<file path="src/rtl/fc_input_loader.sv">
// Stream-to-vector loader: packs IN signed words from a valid/ready stream into x[0:IN-1].
// Define FC_LOADER_DBUF_EN for ping-pong buffering; default build is single-buffer FILL/HOLD.
module fc_input_loader #(
  parameter int unsigned WIDTH = 8,
  parameter int unsigned IN    = 128
) (
  input  logic             clk,
  input  logic             rst,
  input  logic [WIDTH-1:0] s_data,
  input  logic             s_valid,
  input  logic             s_last,
  output logic             s_ready,
  output logic [WIDTH-1:0] x [0:IN-1],
  output logic             x_valid,
  input  logic             x_ready,
  output logic             frame_err
);

  localparam int unsigned CW = (IN > 1) ? $clog2(IN) : 1;
  localparam logic [CW-1:0] LastIdx = CW'(IN - 1);

  localparam logic [1:0] FILL  = 2'd0;
`ifdef FC_LOADER_DBUF_EN
  localparam logic [1:0] STALL = 2'd2;
`else
  localparam logic [1:0] HOLD  = 2'd1;
`endif

  logic [1:0]    state_q, state_d;
  logic [CW-1:0] cnt_q;
  logic          x_valid_q, x_valid_d;
  logic          frame_err_q;
  logic          accept, last_word;

  // Reset gates the handshake outputs so a held frame vanishes in the reset cycle itself.
  assign s_ready   = !rst && (state_q == FILL);
  assign x_valid   = x_valid_q && !rst;
  assign frame_err = frame_err_q && !rst;
  assign accept    = s_valid && s_ready;
  assign last_word = (cnt_q == LastIdx);

`ifdef FC_LOADER_DBUF_EN
  logic [WIDTH-1:0] fbuf [0:IN-1];
  logic             copy;

  always_comb begin
    state_d   = state_q;
    x_valid_d = x_valid_q;
    copy      = 1'b0;
    unique case (state_q)
      FILL: begin
        if (x_valid_q && x_ready) x_valid_d = 1'b0;
        if (accept && last_word) begin
          if (!x_valid_q || x_ready) begin
            copy      = 1'b1;
            x_valid_d = 1'b1;
          end else begin
            state_d = STALL;
          end
        end
      end
      STALL: begin
        if (x_ready) begin
          copy      = 1'b1;
          x_valid_d = 1'b1;
          state_d   = FILL;
        end
      end
      default: state_d = FILL;
    endcase
  end
`else
  always_comb begin
    state_d   = state_q;
    x_valid_d = x_valid_q;
    unique case (state_q)
      FILL: begin
        if (accept && last_word) begin
          state_d   = HOLD;
          x_valid_d = 1'b1;
        end
      end
      HOLD: begin
        if (x_ready) begin
          state_d   = FILL;
          x_valid_d = 1'b0;
        end
      end
      default: state_d = FILL;
    endcase
  end
`endif

  always_ff @(posedge clk) begin
    if (rst) begin
      state_q     <= FILL;
      cnt_q       <= '0;
      x_valid_q   <= 1'b0;
      frame_err_q <= 1'b0;
      for (int k = 0; k < IN; k++) x[k] <= '0;
`ifdef FC_LOADER_DBUF_EN
      for (int k = 0; k < IN; k++) fbuf[k] <= '0;
`endif
    end else begin
      state_q     <= state_d;
      x_valid_q   <= x_valid_d;
      // Counting is authoritative; s_last only feeds the error flag.
      frame_err_q <= accept && (s_last != last_word);
      if (accept) cnt_q <= last_word ? '0 : cnt_q + CW'(1);
`ifdef FC_LOADER_DBUF_EN
      if (accept) fbuf[cnt_q] <= s_data;
      if (copy) begin
        for (int k = 0; k < IN; k++) x[k] <= fbuf[k];
        // The completing word has not reached fbuf yet; bypass it straight into x.
        if (accept) x[IN-1] <= s_data;
      end
`else
      if (accept) x[cnt_q] <= s_data;
`endif
    end
  end

endmodule
</file>
<file path="config.mk">
export PLATFORM = ihp-sg13g2
export DESIGN_NAME = fc_input_loader
export DESIGN_NICKNAME = d
export VERILOG_FILES = /design/src/rtl/fc_input_loader.sv
export SDC_FILE = /design/constraint.sdc
export NUM_CORES = 2
export LEC_CHECK = 0
export BUFFER_PORTS_ARGS = -buffer_cell sg13g2_buf_2
export CAP_MARGIN = 20
export CORE_ASPECT_RATIO = 1.1
export CORE_MARGIN = 22
export CORE_UTILIZATION = 40
export CTS_CLUSTER_DIAMETER = 40
export DETAILED_ROUTE_END_ITERATION = 6
export PLACE_DENSITY = 0.64
export SLEW_MARGIN = 5
export SYNTH_ARGS = -nofsm -noshare
export SYNTH_HDL_FRONTEND = slang
export SYNTH_SLANG_ARGS = --single-unit
</file>
<file path="constraint.sdc">
create_clock -name clk -period 1.3 [get_ports clk]
set_input_delay 0.065 -clock clk [delete_from_list [all_inputs] [get_ports clk]]
set_output_delay 0.065 -clock clk [all_outputs]
set_load 0.1 [all_outputs]
</file>
==> impl_metrics.env <==
export IMPL_status="complete, but fails checks"
export IMPL_violations="fanout limit, setup timing"
export IMPL_top_layer="Metal5"
export IMPL_drv_slew=0
export IMPL_cp_max_fo=8
export IMPL_clock_power_share=0.509
export IMPL_crit_required_ns=1.62
export IMPL_setup_viol=1
export IMPL_total_leakage_power_nw=6690
export IMPL_netlist_area_mm2=0.0852
export IMPL_area_delta_synth_final_pct=41.1
export IMPL_taps=0
export IMPL_yosys_area_top_type_share=0.594
export IMPL_grt_max_degree=17
export IMPL_ir_drop_mv=24.8
export IMPL_ys_ff_latch=1033
export IMPL_crit_top_cell="buf_8"
export IMPL_internal_power_mw=77.1
export IMPL_path_class="flip-flop to flip-flop"
export IMPL_hold_end="x[960]$_SDFFE_PP0P_"
export IMPL_worstHoldStart="rst"
export IMPL_synth_distinct_cells=30
export IMPL_startpoint_type="flip-flop"
export IMPL_io_buffers=1039
export IMPL_routed_wl_metal4_um=4280
export IMPL_cts_tree="done"
export IMPL_r2r_start="cnt_q[0]$_SDFFE_PP0P_"
export IMPL_final_period_utilization=1.00
export IMPL_pin_count=1040
export IMPL_vias_per_cell=5.22
export IMPL_hpwl_um=203000
export IMPL_synth_mux_area_frac=0.193
export IMPL_wirelength_um=255000
export IMPL_p_sw_mw=14.7
export IMPL_crit_path_start="cnt_q[0]$_SDFFE_PP0P_"
export IMPL_nets=6432
export IMPL_worst_pin_slew_ns=0.294
export IMPL_antenna_found_initial=3
export IMPL_drive_gt1_frac=0.283
export IMPL_dr_total_vias=34300
export IMPL_synth_top_area_cell="dfrbpq_1"
export IMPL_ant_nets=0
export IMPL_start_util=0.404
export IMPL_cap_violations=0
export IMPL_power_frac_seq=0.470
export IMPL_clk_latency_ns=0.45
export IMPL_ys_warn_count=1
export IMPL_r2r_setup_slack_ns=-0.003
export IMPL_clock_skew_ns=0.0265
export IMPL_diodes=0
export IMPL_combinationalPowerShare=0.021
export IMPL_grtUsageTotal=0.126
export IMPL_metal2Wirelength_um=122000
export IMPL_cts_max_level=5
export IMPL_slowest_stage="nor3_2"
export IMPL_powerDensity_mw_per_mm2=764
export IMPL_grt_pass1_wl_um=349000
export IMPL_holdPathStages=4
export IMPL_min_path_type="input port to flip-flop"
export IMPL_clockBufferDepth=4
export IMPL_synth_area_leaders="dfrbpq_1 59%, mux2_1 19%, nor2b_1 9.8%, nand2_1 2.2%, buf_1 1.9%"
export IMPL_synth_comb_area_leader="multiplexers"
export IMPL_clk_pin_slew_worst_paths_ns=0.02
export IMPL_yosys_area_share_xor_xnor=0.00102
export IMPL_yosysSeqAreaShare=0.594
export IMPL_synth_compound_area_share=0.0132
export IMPL_crit_buf_inv=3
export IMPL_first_pass_iters=5
export IMPL_gr_total_overflow=0
export IMPL_r2r_end="x[636]$_SDFFE_PP0P_"
export IMPL_timing_critical_path_arrival_ns=1.63
export IMPL_relSlewSlack=0.883
export IMPL_fp_coreArea_mm2=0.211
export IMPL_fp_dieArea_mm2=0.256
export IMPL_layout_setup_ws_ns=-0.00254
export IMPL_clock_sinks=1033
export IMPL_numCtsBuffers=253
export IMPL_row_count=127
export IMPL_cp_top_family="simple AND/OR/NAND/NOR gates"
export IMPL_cp_end_kind="flip-flop"
export IMPL_pre_cts_slack_ns=-0.180
export IMPL_crit_path_max_incr_delay_ns=0.20
export IMPL_die_x_um=484
export IMPL_root_buffer="buf_16"
export IMPL_drtIter0Drc=1657
export IMPL_path_cells="or2_2, nor3_2, buf_8, buf_8, and2_1, buf_8, mux2_1"
export IMPL_yosys_area_share_simple=0.142
export IMPL_reg2reg_depth=7
export IMPL_avgSynthCellArea_um2=22.1
export IMPL_grt_pass1_vias=36800
export IMPL_die_h_um=528
export IMPL_remaining_drc_errors=0
export IMPL_rsz0062_at_grt="yes"
export IMPL_p_sw_frac=0.161
export IMPL_power_mw=91.8
export IMPL_avgRoutedWirePerCell_um=38.8
export IMPL_synthCells=3860
export IMPL_max_freq_mhz=768
export IMPL_timing_final_crit_period_ns=1.30
export IMPL_wl_metal3_um=129000
export IMPL_gp_congestion=0.650
export IMPL_drv_fanout=1
export IMPL_timing_final_hold_violations=0
## worst max path at each step
stage / to / depth (start not counted)
finish: x[636]$_SDFFE_PP0P_ / 7
floorplan: x_valid_q$_SDFFE_PP0P_ / 6
CTS: x[186]$_SDFFE_PP0P_ / 7
global route: x[610]$_SDFFE_PP0P_ / 7
detailed placement: x[490]$_SDFFE_PP0P_ / 6
global placement: x[492]$_SDFFE_PP0P_ / 6
## registers in the layout (all words and copies together) (netlist names)
signal / count
cnt_q: 7
frame_err_q: 1
x: 1024
x_valid_q: 1
## power groups by stage
stage          Clock [mW]  Sequential, mW  Combinational (mW)
2_1_floorplan           0            43.5               0.911
3_3_place_gp            0            43.5                1.81
3_5_place_dp            0            43.5                1.81
4_1_cts              46.8            43.1                1.84
5_1_grt              48.2            43.1                2.14
6_report             46.8            43.1                1.93
## cells by family (layout without fill, tap and decap cells)
| kind of cell | Yosys count | count (layout) |
|---|---|---|
| buf+inv | 430 | 2115 |
| compound gates | 124 | 124 |
| simple gates | 1362 | 1362 |
| mux | 904 | 904 |
| flops | 1033 | 1033 |
| other cells | 1 | 1033 |
| xor+xnor | 6 | 6 |
## routing by layer
| layer | track usage | vias to the layer above |
|---|---|---|
| Metal4 | 0.00214 | 6 |
| Metal1 | - | 17800 |
| Metal3 | 0.229 | 514 |
| Metal5 | 0 | - |
| Metal2 | 0.275 | 16000 |
## cell usage after synthesis
cell and n:
nor2b_1 918, xnor2_1 1, mux2_1 904, nor3_1 6
dfrbpq_1 1033, nand2b_2 5, and4_1 1, nand3_1 4
buf_1 219, nor2_1 17, inv_1 1, and2_1 78
nand2_1 256, xor2_1 5, buf_16 3, o21ai_1 2
nor3_2 8, nand2_2 16, a21oi_1 122, tiehi 1
buf_2 74, nand4_1 18, buf_4 71, or3_1 1
buf_8 62, or4_1 1, nand2b_1 4, and2_2 10
or2_1 3, nor4_1 16
## worst min-delay path: stages
cell and delay, ns:
buf_2 0.06, buf_2 0.12, buf_1 0.17, a21oi_1 0.06
## cell type report
cell class                      instances  area (µm²)
Multi-Input combinational cell       2396       30100
Timing Repair Buffer                 1701       17700
Clock inverter                         99         766
Tie cell                             1033        7500
Clock buffer                          314       13500
Sequential cell                      1033       50600
Fill cell                           10700       90900
Inverter                                1        5.44
## repair_timing
action                                  4_1_cts  5_1_grt
endpoints found under the setup margin      268      303
pin swaps                                     6       23
setup buffers                                 6       15
resized for setup                            18      112
hold endpoints to repair                     25        1
hold buffers                                 10        1
## layout by cell type (no fill, tap or decap), types with 54 or more instances in the layout
master	count
and2_1	73
a21oi_1	98
buf_16	283
nor2b_1	915
nand2_1	233
mux2_1	904
buf_2	1133
buf_1	336
tiehi	1033
dfrbpq_1	1025
buf_4	54
buf_8	198
## through the flow
step	std cells	area [µm²]	hold WS, ns	utilization	TNS, ns
floorplan	4892	92700	0.193	-	0
global placement	6132	105000	0.277	0.497	-5.43
detailed placement	6132	105000	0.276	0.497	-11.16
CTS	6561	119000	0.0114	0.566	0
global route	6577	120000	0.0234	0.569	-4.12
finish	6577	120000	0.113	0.569	-0.00254
Power figures use the tool's default switching activity.
